[config.mk]
export PLATFORM = asap7
export DESIGN_NAME = sp_stream_out
export DESIGN_NICKNAME = d
export VERILOG_FILES = /design/src/rtl/sp_stream_out.sv
export SDC_FILE = /design/constraint.sdc
export NUM_CORES = 1
export LEC_CHECK = 0
export BUFFER_PORTS_ARGS = -buffer_cell BUFx2_ASAP7_75t_R
export CAP_MARGIN = 40
export CORE_ASPECT_RATIO = 0.7
export CORE_MARGIN = 1.5
export CORE_UTILIZATION = 25
export CORNER = TC
export DETAILED_ROUTE_END_ITERATION = 16
export HOLD_SLACK_MARGIN = 8.0
export PLACE_DENSITY_LB_ADDON = 0.25
export SLEW_MARGIN = 20
export SYNTH_ARGS = -nofsm -noshare
export SYNTH_HDL_FRONTEND = slang
export SYNTH_SLANG_ARGS = --single-unit
[constraint.sdc]
# times in ps, capacitances in fF
create_clock -name clk_i -period 475 [get_ports clk_i]
set_clock_uncertainty 10 [all_clocks]
set_input_delay 95 -clock clk_i [delete_from_list [all_inputs] [get_ports clk_i]]
set_output_delay 95 -clock clk_i [all_outputs]
set_load 5 [all_outputs]
[src/rtl/sp_stream_out.sv]
`default_nettype none
// ============================================================================
// Module   : sp_stream_out
// Purpose  : Dumps every row of one scratchpad target onto a valid/ready
//            output stream.  Reads are issued in address order 0..ENTRIES-1
//            into a 2-entry skid FIFO so the stream never loses or reorders
//            a row under back-pressure.
// Revision : 1.0 - initial release
// ============================================================================
module sp_stream_out #(
    parameter int DATA_WIDTH  = 32,
    parameter int BUS_WIDTH   = 64,
    parameter int SP_NTARGETS = 4,
    parameter int MAX_DIM     = BUS_WIDTH / DATA_WIDTH,
    parameter int ENTRIES     = MAX_DIM * MAX_DIM,
    parameter int AW          = 2 * $clog2(MAX_DIM),
    parameter int TW          = $clog2(SP_NTARGETS)
) (
    input  logic                 clk_i,
    input  logic                 rst_ni,
    input  logic                 start_i,
    input  logic [TW-1:0]        target_i,
    output logic                 sp_rd_en_o,
    output logic [TW-1:0]        sp_rd_target_o,
    output logic [AW-1:0]        sp_rd_addr_o,
    input  logic [BUS_WIDTH-1:0] sp_rd_data_i,
    output logic                 m_valid_o,
    input  logic                 m_ready_i,
    output logic [BUS_WIDTH-1:0] m_data_o,
    output logic [AW-1:0]        m_index_o,
    output logic                 m_last_o,
    output logic                 busy_o,
    output logic                 done_o
);

    localparam logic [1:0]    c_IDLE      = 2'd0;
    localparam logic [1:0]    c_READ      = 2'd1;
    localparam logic [1:0]    c_DRAIN     = 2'd2;
    localparam logic [1:0]    c_DONE      = 2'd3;
    localparam logic [AW-1:0] c_LAST_ADDR = AW'(ENTRIES - 1);

    logic [1:0]           r_state;
    logic [1:0]           w_state_nxt;
    logic [TW-1:0]        r_target;
    logic [AW-1:0]        r_addr;
    logic [BUS_WIDTH-1:0] r_fifo_data [2];
    logic [AW-1:0]        r_fifo_idx  [2];
    logic                 r_wr_ptr;
    logic                 r_rd_ptr;
    logic [1:0]           r_count;
    logic                 w_fifo_valid;
    logic                 w_push;
    logic                 w_pop;

    // State register.
    always_ff @(posedge clk_i) begin
        if (!rst_ni) begin
            r_state <= c_IDLE;
        end else begin
            r_state <= w_state_nxt;
        end
    end

    // Next-state logic: the last issued read ends READ, an emptied FIFO ends DRAIN.
    always_comb begin
        w_state_nxt = r_state;
        case (r_state)
            c_IDLE: begin
                if (start_i) begin
                    w_state_nxt = c_READ;
                end
            end
            c_READ: begin
                if (w_push && (r_addr == c_LAST_ADDR)) begin
                    w_state_nxt = c_DRAIN;
                end
            end
            c_DRAIN: begin
                if ((r_count == 2'd0) || ((r_count == 2'd1) && w_pop)) begin
                    w_state_nxt = c_DONE;
                end
            end
            c_DONE: begin
                w_state_nxt = c_IDLE;
            end
            default: begin
                w_state_nxt = c_IDLE;
            end
        endcase
    end

    // Outputs: read strobe gated by FIFO space, stream driven from the FIFO head.
    // A read is allowed into a full FIFO when the head leaves in the same cycle.
    always_comb begin
        w_fifo_valid   = (r_count != 2'd0);
        w_pop          = w_fifo_valid && m_ready_i;
        w_push         = (r_state == c_READ) && ((r_count < 2'd2) || w_pop);

        busy_o         = (r_state != c_IDLE);
        done_o         = (r_state == c_DONE);

        sp_rd_en_o     = w_push;
        sp_rd_target_o = w_push ? r_target : '0;
        sp_rd_addr_o   = w_push ? r_addr   : '0;

        m_valid_o      = w_fifo_valid;
        m_data_o       = w_fifo_valid ? r_fifo_data[r_rd_ptr] : '0;
        m_index_o      = w_fifo_valid ? r_fifo_idx[r_rd_ptr]  : '0;
        m_last_o       = w_fifo_valid && (r_fifo_idx[r_rd_ptr] == c_LAST_ADDR);
    end

    // Datapath: target latch, read address counter and the 2-entry FIFO.
    always_ff @(posedge clk_i) begin
        if (!rst_ni) begin
            r_target <= '0;
            r_addr   <= '0;
            r_wr_ptr <= 1'b0;
            r_rd_ptr <= 1'b0;
            r_count  <= 2'd0;
            for (int i = 0; i < 2; i++) begin
                r_fifo_data[i] <= '0;
                r_fifo_idx[i]  <= '0;
            end
        end else begin
            // Address holds at the last row once it has been read; a new
            // dump always restarts it from zero.
            if ((r_state == c_IDLE) && start_i) begin
                r_target <= target_i;
                r_addr   <= '0;
            end else if (w_push && (r_addr != c_LAST_ADDR)) begin
                r_addr <= r_addr + 1'b1;
            end

            // Read data is valid in the strobe cycle, so it is captured at
            // the edge that closes that cycle, tagged with its row address.
            if (w_push) begin
                r_fifo_data[r_wr_ptr] <= sp_rd_data_i;
                r_fifo_idx[r_wr_ptr]  <= r_addr;
                r_wr_ptr              <= ~r_wr_ptr;
            end

            if (w_pop) begin
                r_rd_ptr <= ~r_rd_ptr;
            end

            case ({w_push, w_pop})
                2'b10:   r_count <= r_count + 2'd1;
                2'b01:   r_count <= r_count - 2'd1;
                default: r_count <= r_count;
            endcase
        end
    end

endmodule
`default_nettype wire

Word-level counts from Yosys, hierarchy flattened --
Memories as Yosys holds them, arrays and structs flattened. A register that Yosys moved wholly into a read port is not among the register bits. Cells that the tools add are included.
Storage, ports and cells: latch bits 0, RAM bits 132, memories 2, flip-flop bits (word level) 10, logic and storage cells 68, bits in read-only memories 0, input port bits 70, output and inout port bits 75
Memories:
- r_fifo_data | depth 2, width 64, read ports 1, clocked after Yosys merged registers in 1, wr ports 2, line 46 | logic [BUS_WIDTH-1:0] r_fifo_data [2];
- r_fifo_idx | depth 2, width 2, read ports 1, clocked after Yosys merged registers in 1, wr ports 2, line 47 | logic [AW-1:0] r_fifo_idx [2];
Cells by class: div/mod/pow operators 0, add/subtract/negate cells 3, $mul 0, bitwise logic cells 3, multiplexer cells 23, shift-type cells 0, magnitude comparators 1, reduce and logical (&&, ||, !) cells 18, equality and inequality tests 12
Operator list (count):
- $mux 64 | 2
- $reduce_or 64->1 | 1
- $mux 2 | 7
- $mux 1 | 12
- $eq 2x2->1 const B | 5
- $ne 2x2->1 const B | 4
- $pmux 2 s4 | 1
- $logic_and 1x1->1 | 7
- $eq 2x1->1 const B | 3
- $reduce_bool 2->1 | 3
- $add 2x1->2 const B | 2
- $logic_not 2->1 | 2
- $pmux 2 s2 | 1
- $reduce_or 2->1 | 2
- $not 1->1 | 3
- $reduce_and 3->1 | 1
- $logic_or 1x1->1 | 2
- $lt 2x2->1 const B | 1
- $sub 2x1->2 const B | 1

Depth between registers and ports, before layout --
Gate-level depths: netlist of the first run.
depth in word-level cells 9, gate-level depth with buffers 8, gate-level depth less buffers 5

Worst setup path after synthesis of the first run --
OpenSTA, ideal clock, no wires.
path kind input-to-output, start point input m_ready_i, end point output sp_rd_addr_o[0], stages on the path 5, path slack 165.3 ps, buffers on the path 1, required time 370.0 ps, arrival time 204.7 ps, cell sequence NOR2x2 -> OR3x1 -> BUFx6f -> INVx8 -> AND2x2
Between the ends: longest elaborated chain between the ends 4
RTL lines:
- start, declared | line 28 | input logic m_ready_i,
- $logic_and 1x1->1 | line 96 | w_pop = w_fifo_valid && m_ready_i;
- $logic_or 1x1->1 | line 97 | w_push = (r_state == c_READ) && ((r_count < 2'd2) || w_pop);
- $logic_and 1x1->1 | line 97
- via sp_rd_en_o | line 23 | output logic sp_rd_en_o,
- $mux 2 | line 104 | sp_rd_addr_o = w_push ? r_addr : '0;
- end, declared | line 25 | output logic [AW-1:0] sp_rd_addr_o,
The timed path passes the listed nets, and every way through them passes these cells.

==> run summary, run 1 <==
Hold WC Path Type: input port to flop
outcome: completed
uppermost routed layer: M5
clk sinks: 143
Seq/Total Area, Yosys: 44.3%
RSZ-0062 raised after global routing: no
final WL: 2350 um
1st-pass router iterations: 4
crit path time final: 459 ps
Final setup viols: 0
Reg2Reg Setup Slack: 113 ps
antenna-violating nets left: 0
M2 WL: 1080 um
initial detailed-routing violation count: 214
vias per cell: 7.12
Worst-Margin Slew: 166 ps
Hold Path Origin: sp_rd_data_i[28]
gr ovfl total: 0
main combinational cell family by area after synthesis: compound AO/OA/AOI/OAI gates
Critical Path Fanout Max: 64
Die X: 26.2 um
area leader, netlist: DFFHQNx1
Yosys cell types: 28
Syn Std Cell Area: 94.2 um^2
XOR/XNOR share of the synthesized area: 0%
Initial Utilization: 25.5%
power per cell area: 9740 mW/mm^2
I/O pins: 145
Post-Syn Area per Cell: 0.129 um^2
hold path cells: 2
hpwl dp: 1480 um
deepest clock path buffer count: 2
Post-route DRC: 0
via count: 6923
synthesized flop and latch total: 143
Core Region: 369 um^2
Syn Nets: 802
max cap viols: 0
setup ws final: 16.3 ps
total die area: 504 um^2
CTS clock-pin slew for the worst setup and hold paths: 13 ps
crit path DAT: 354 ps
Synth area leaders: DFFHQNx1, OA211x2, NAND2x1, AND3x1, INVx1
CP required: 370 ps
Final Hold Vio Count: 0
nets: 911
share of cells above drive strength 1: 42.6%
Total Routing Usage GR: 5.59%
FILL cells: 1693
largest net degree at the start of global routing: 137
CTS tree: done
Pleak: 113 nW
WHS Endpoint: r_fifo_data[0][28]
Final GP Congestion: 0.519
first-pass GRT wire length: 3490 um
Max rail drop VDD: 0.00315 V
adder-cell share of the synthesized area: 0%
total power: 1.08 mW
final number of max-transition violations: 0
worst flop-to-flop path endpoint: r_fifo_data[1][20]
Worst R2R Start: r_count[1]
antenna cells: 0
WL M4: 184 um
Most used DFF post-synth: DFFHQNx1
crit path kind: flop to output pin
Final Non-Filler Cells: 972
DR WL M3: 992 um
Setup Total Neg Slack: 0 ps
Slew HR: 48.1%
Reg2Reg Depth: 6
Hold Buf Count CTS: 0
post-place instance area: 102 um^2
Root Driver: BUFx8
post-synthesis simple-gate area fraction: 15.7%
Critical Path End Type: output pin
fmax: 2.18 GHz
commonest non-fill, non-tap cell in the layout: BUFx2
post-route cell area: 111 um^2
placed cells: 938
Ys Warns: 1
vias in the first global route: 6300
asr flop ratio synth: 0%
cts bufs inserted: 17
post-synthesis compound-gate area fraction: 25.6%
worst skew pair latency: 79 ps
fin crit share: 96.6%
most frequent cells in the layout: BUFx2, DFFHQNx1, INVx1, NAND2x1, AND3x1
routed len/inst: 2.42 um
Post-Place Worst Slack: 69.2 ps
buffers added on ports: 144
# rows: 59
# Post-CTS Setup Buffers: 0
Register Area: 41.7 um^2
htree depth: 4
cts repair resizes: 0
share of the synthesized area in the top cell type: 44.3%
Layout Area Growth over Synthesis: 17.8%
Die Y-Extent: 19.2 um
Mapped Cells: 732
footprint of the multi-input gates: 38.9 um^2
Critical Path Start Type: flop
[sequential cells by signal, indices dropped and copies added, names as in the netlist, named ones only]
register,cells
r_target,2
r_state,2
r_fifo_idx,4
r_addr,2
r_rd_ptr,1
r_wr_ptr,1
r_count,2
r_fifo_data,128
[metal layers]
metal | GRT usage [%] | up-vias
M7 | 0 | -
M6 | 0 | 0
M5 | 1.44 | 0
M4 | 2.61 | 95
M3 | 9.68 | 325
M2 | 13.8 | 3787
M1 | - | 2716
[cell type report]
class                      count  share of cell area [%]
sequential                   143                    37.6
timing repair buffer         157                    11.6
multi-input combinational    379                    35.1
tap                          118                    3.10
clock inverter                 4                   0.329
inverter                     143                    5.74
clock buffer                  28                    6.60
[synthesized netlist by cell type (4+ instances only)]
| cell type | number |
|---|---|
| NAND2x1 | 73 |
| DFFHQNx1 | 143 |
| OR3x1 | 6 |
| BUFx2 | 48 |
| AO32x1 | 26 |
| AND3x1 | 71 |
| OA211x2 | 70 |
| INVx1 | 141 |
| AO21x2 | 50 |
| BUFx3 | 6 |
| AO32x2 | 40 |
| NOR2x1 | 4 |
| AO21x1 | 20 |
| BUFx12f | 11 |
[kinds of logic (layout without fill, tap and decap cells)]
family,count (synthesis),in the layout
and+or+nand+nor,166,166
DFF,143,143
buffers and inverters,210,332
AOI/OAI and AO/OA,213,213
[where the power goes]
group / leakage [nW] / switching (mW) / total [mW] / internal, mW
Sequential: 31.7 / 0.0174 / 0.421 / 0.404
Combinational: 69.7 / 0.0973 / 0.170 / 0.0723
Clock: 11.7 / 0.165 / 0.489 / 0.324
Total: 113 / 0.280 / 1.08 / 0.801
[critical path: stages (launching register included)]
cell and delay (ps):
DFFHQNx3 88, BUFx6f 44, OA211x2 65, BUFx2 29
[stage by stage]
step                utilization [%]  hold slack [ps]
floorplan                         -             60.1
global placement               27.7             60.9
detailed placement             27.7             61.2
CTS                            29.8             24.0
global route                   30.1             22.9
finish                         30.1             27.3
[worst max path at each step]
stage	start	end	depth (start not counted)
2_1_floorplan	m_ready_i	sp_rd_addr_o[0]	5
3_3_place_gp	m_ready_i	r_fifo_data[1][56]	7
3_5_place_dp	m_ready_i	r_fifo_data[1][54]	7
4_1_cts	flop	m_data_o[33]	4
5_1_grt	flop	m_data_o[33]	3
6_report	flop	m_data_o[22]	3
No activity file was read; power rests on OpenSTA's default activity.
==> run 2, diff against run 1 <==
Settings changed: RECOVER_POWER from default to 50.
==> run summary, run 2 (synthesized netlist as in run 1, its figures left out) <==
crit path kind: flop to output pin
Worst R2R Start: r_count[1]
Worst-Margin Slew: 283 ps
final WL: 2350 um
Slew HR: 11.6%
fin crit share: 97.3%
DR WL M3: 990 um
# Post-CTS Setup Buffers: 0
antenna-violating nets left: 0
Pleak: 111 nW
Largest Register: r_fifo_data
Setup Total Neg Slack: 0 ps
Comb power frac: 15.5%
power per cell area: 9810 mW/mm^2
outcome: completed
Core Region: 369 um^2
commonest non-fill, non-tap cell in the layout: BUFx2
Max rail drop VDD: 0.00314 V
routed len/inst: 2.42 um
post-place instance area: 102 um^2
register share of total power: 39.1%
crit path time final: 462 ps
buffers added on ports: 144
Critical Path End Type: output pin
Final GP Congestion: 0.519
Hold Path Origin: sp_rd_data_i[28]
htree depth: 4
Internal: 798 uW
1st-pass router iterations: 4
nets: 911
FILL cells: 1699
Final Core Density: 29.8%
Critical-path top delay cell: DFFHQNx3
CTS clock-pin slew for the worst setup and hold paths: 13 ps
via count: 6907
max reg flops: 128
vias in the first global route: 6300
Hold WC Path Type: input port to flop
deepest clock path buffer count: 2
Hold Buf Count CTS: 0
cells along the critical path: BUFx6f -> OA211x2 -> BUFx2
initial detailed-routing violation count: 227
slowest stage delay, CP: 88 ps
footprint of the multi-input gates: 38.8 um^2
M2 WL: 1080 um
Critical Path Fanout Max: 64
total die area: 504 um^2
placed cells: 938
vias per cell: 7.11
hpwl dp: 1480 um
RSZ-0062 raised after global routing: no
Register Area: 41.7 um^2
Layout Area Growth over Synthesis: 16.6%
I/O pins: 145
post-route cell area: 110 um^2
WL M4: 184 um
antenna cells: 0
most frequent cells in the layout: BUFx2, DFFHQNx1, INVx1, NAND2x1, AND3x1
Initial Utilization: 25.5%
Clock Power Share: 45.4%
# rows: 59
max cap viols: 0
Switching Share: 25.9%
CTS tree: done
Post-route DRC: 0
Reg2Reg Setup Slack: 43 ps
Final Hold Vio Count: 0
Total Routing Usage GR: 5.59%
largest registers: r_fifo_data x128, r_fifo_idx x4
Critical Path Start Type: flop
Die X: 26.2 um
Die Y-Extent: 19.2 um
cts bufs inserted: 17
fmax: 2.16 GHz
final number of max-transition violations: 0
Final Non-Filler Cells: 972
share of cells above drive strength 1: 42.5%
P_sw: 279 uW
clk sinks: 143
Root Driver: BUFx8
cts repair resizes: 0
CP required: 370 ps
worst skew pair latency: 79 ps
largest net degree at the start of global routing: 137
first-pass GRT wire length: 3490 um
gr ovfl total: 0
crit path DAT: 357 ps
Final setup viols: 0
-- run 2: final cells by class --
cell class	instances	area share (%)
flip-flops and latches	143	38.0
multi-input cells	379	35.3
repair buffers	157	10.8
clock buffers	28	6.66
inverters	143	5.80
well taps	118	3.13
clock inverters	4	0.332
-- run 2: metrics by stage --
stage	power [mW]	hold slack [ps]	setup WS (ps)
floorplan	0.572	60.1	165
global placement	0.600	60.9	73.1
detailed placement	0.600	61.2	69.2
CTS	1.09	24.0	37.5
global route	1.11	22.9	5.09
finish	1.08	27.4	13.0
-- run 2: layer usage --
layer	vias to the layer above	GRT usage [%]	share of wire, %
M6	0	0	0
M1	2716	-	-
M4	97	2.61	7.8
M3	330	9.68	42
M5	0	1.44	3.9
M7	-	0	0
M2	3764	13.8	46
-- run 2: final timing paths --
check | cells after the start | to
worst min register to register | 2 | r_fifo_data[0][34]
worst min-delay path | 2 | r_fifo_data[0][28]
worst max register to register | 6 | r_fifo_data[1][50]
worst max-delay path | 3 | m_data_o[22]
-- run 2: power by group through the flow --
stage	Combinational [mW]	Sequential, mW	Clock (mW)
floorplan	0.143	0.429	0
global placement	0.169	0.431	0
detailed placement	0.169	0.431	0
CTS	0.169	0.422	0.497
global route	0.178	0.422	0.509
finish	0.167	0.421	0.489
-- run 2: worst max-delay path: cells and delay by family (launching register included) --
kind	cells	cell delay [ps]
flops	1	88
buf+inv	2	72
compound gates	1	66
==> run 3, diff against run 2 <==
Settings changed: MAX_ROUTING_LAYER from default to M5.
Clock period 475 ps to 390 ps, I/O delays scaled along.
==> run summary, run 3 (synthesized netlist as in run 1, its figures left out) <==
outcome: completed
cells along the critical path: BUFx6f -> BUFx16f -> INVx3 -> AND3x1 -> OA21x2 -> BUFx6f
Slew HR: 32.9%
routed len/inst: 2.40 um
vias in the first global route: 6337
most frequent CP cell: BUFx6f
critical path buffer and inverter count: 4
Worst-Margin Slew: 215 ps
hpwl dp: 1490 um
Setup Total Neg Slack: 0 ps
Worst R2R Start: r_count[1]
deepest clock path buffer count: 2
commonest non-fill, non-tap cell in the layout: BUFx2
Crit path max-delay family: flip-flops
Initial Utilization: 25.5%
1st-pass router iterations: 4
Hold Path Origin: sp_rd_data_i[39]
total die area: 504 um^2
Final Core Density: 31.4%
Total Routing Usage GR: 7.33%
largest registers: r_fifo_data x128, r_fifo_idx x4
RSZ-0062 raised after global routing: yes
fmax: 2.59 GHz
share of cells above drive strength 1: 46.2%
Max rail drop VDD: 0.00259 V
# rows: 59
clk sinks: 143
worst flop-to-flop path endpoint: r_fifo_data[0][12]
Largest Register: r_fifo_data
WHS Endpoint: r_fifo_data[0][39]
CTS tree: done
Final Hold Vio Count: 0
I/O pins: 145
most frequent cells in the layout: BUFx2, DFFHQNx1, INVx1, AND3x1, OA211x2
nets: 947
Die Y-Extent: 19.2 um
via count: 7065
Critical-path top delay cell: DFFHQNx3
hold path cells: 2
slowest stage delay, CP: 84 ps
CTS clock-pin slew for the worst setup and hold paths: 13 ps
final WL: 2420 um
Root Driver: BUFx8
Reg2Reg Depth: 6
cts bufs inserted: 17
fin crit share: 99.1%
crit path kind: flop to output pin
initial detailed-routing violation count: 221
Critical Path Start Type: flop
Pleak: 123 nW
Final GP Congestion: 0.545
Post-route DRC: 0
worst skew pair latency: 79 ps
power per cell area: 11500 mW/mm^2
antenna-violating nets left: 0
CP required: 302 ps
Reg2Reg Setup Slack: 12 ps
Layout Area Growth over Synthesis: 23.0%
crit path time final: 386 ps
htree depth: 4
Critical Path Fanout Max: 5
Critical Path End Type: output pin
max reg flops: 128
Die X: 26.2 um
crit path DAT: 298 ps
final number of max-transition violations: 0
Core Region: 369 um^2
gr ovfl total: 0
vias per cell: 7.01
max cap viols: 0
first-pass GRT wire length: 3520 um
buffers added on ports: 144
Hold WC Path Type: input port to flop
antenna cells: 0
Final setup viols: 0
largest net degree at the start of global routing: 140
## run 3: changes by cell type in the layout (fill, tap and decap cells not counted), sizes merged
cell	change
INV	+1
BUF	+35
## run 3: power breakdown
| group | switching, mW | total (mW) | leakage, nW | internal [mW] |
|---|---|---|---|---|
| clock network | 0.201 | 0.593 | 11.7 | 0.392 |
| logic | 0.125 | 0.230 | 79.6 | 0.104 |
| registers | 0.0211 | 0.513 | 31.8 | 0.492 |
## run 3: final cells by class
type                            count  area [um^2]
Clock buffer                       27         7.25
Clock inverter                      5        0.394
Fill cell                        1713          253
Inverter                          143         6.40
Multi-Input combinational cell    379         39.4
Sequential cell                   143         41.7
Tap cell                          118         3.44
Timing Repair Buffer              193         17.2
## run 3: metal layers
metal	share of wire, %	up-vias	routed length, um	global-route usage [%]
M1	-	2788	-	-
M2	47	3819	1140	14.0
M3	41	348	983	9.33
M4	7.9	110	190	2.52
M5	4.5	0	108	1.98
M6	0	0	0	-
M7	0	-	0	-
## run 3: worst max-delay path by stage
stage                         endpoint  slack (ps)       start  depth (start not counted)
floorplan             r_fifo_idx[0][1]         101  r_count[1]                          8
global placement    r_fifo_data[0][12]          46   m_ready_i                          7
detailed placement  r_fifo_data[0][12]          43   m_ready_i                          7
CTS                       m_data_o[43]          -3        flop                          4
global route                  m_last_o          -9        flop                          6
finish                        m_last_o           4        flop                          6
## run 3: repair_timing
action                     4_1_cts  5_1_grt
gates resized for setup         11       50
setup endpoints to repair       70       50
setup buffers                    2        4
gates cloned                     1        4
hold buffers                    17        5
hold endpoints to repair        19        5
pin swaps                        1       17
## run 3: metrics by stage
step                area, um^2  hold WS [ps]  setup WS (ps)  power (mW)  cells
detailed placement         103          61.3           43.3       0.734    942
floorplan                 94.2          60.1            101       0.697    732
global placement           103          61.0           46.0       0.734    942
global route               116          8.15          -8.91        1.37   1008
CTS                        113          9.00          -2.62        1.33    994
finish                     116          11.7           3.65        1.34   1008
## run 3: worst reg2reg max path: cells and delay by family (launching register included)
family / cells / stage delay (ps)
compound gates: 1 / 37
buf+inv: 2 / 77
flops: 1 / 66
simple gates: 3 / 171
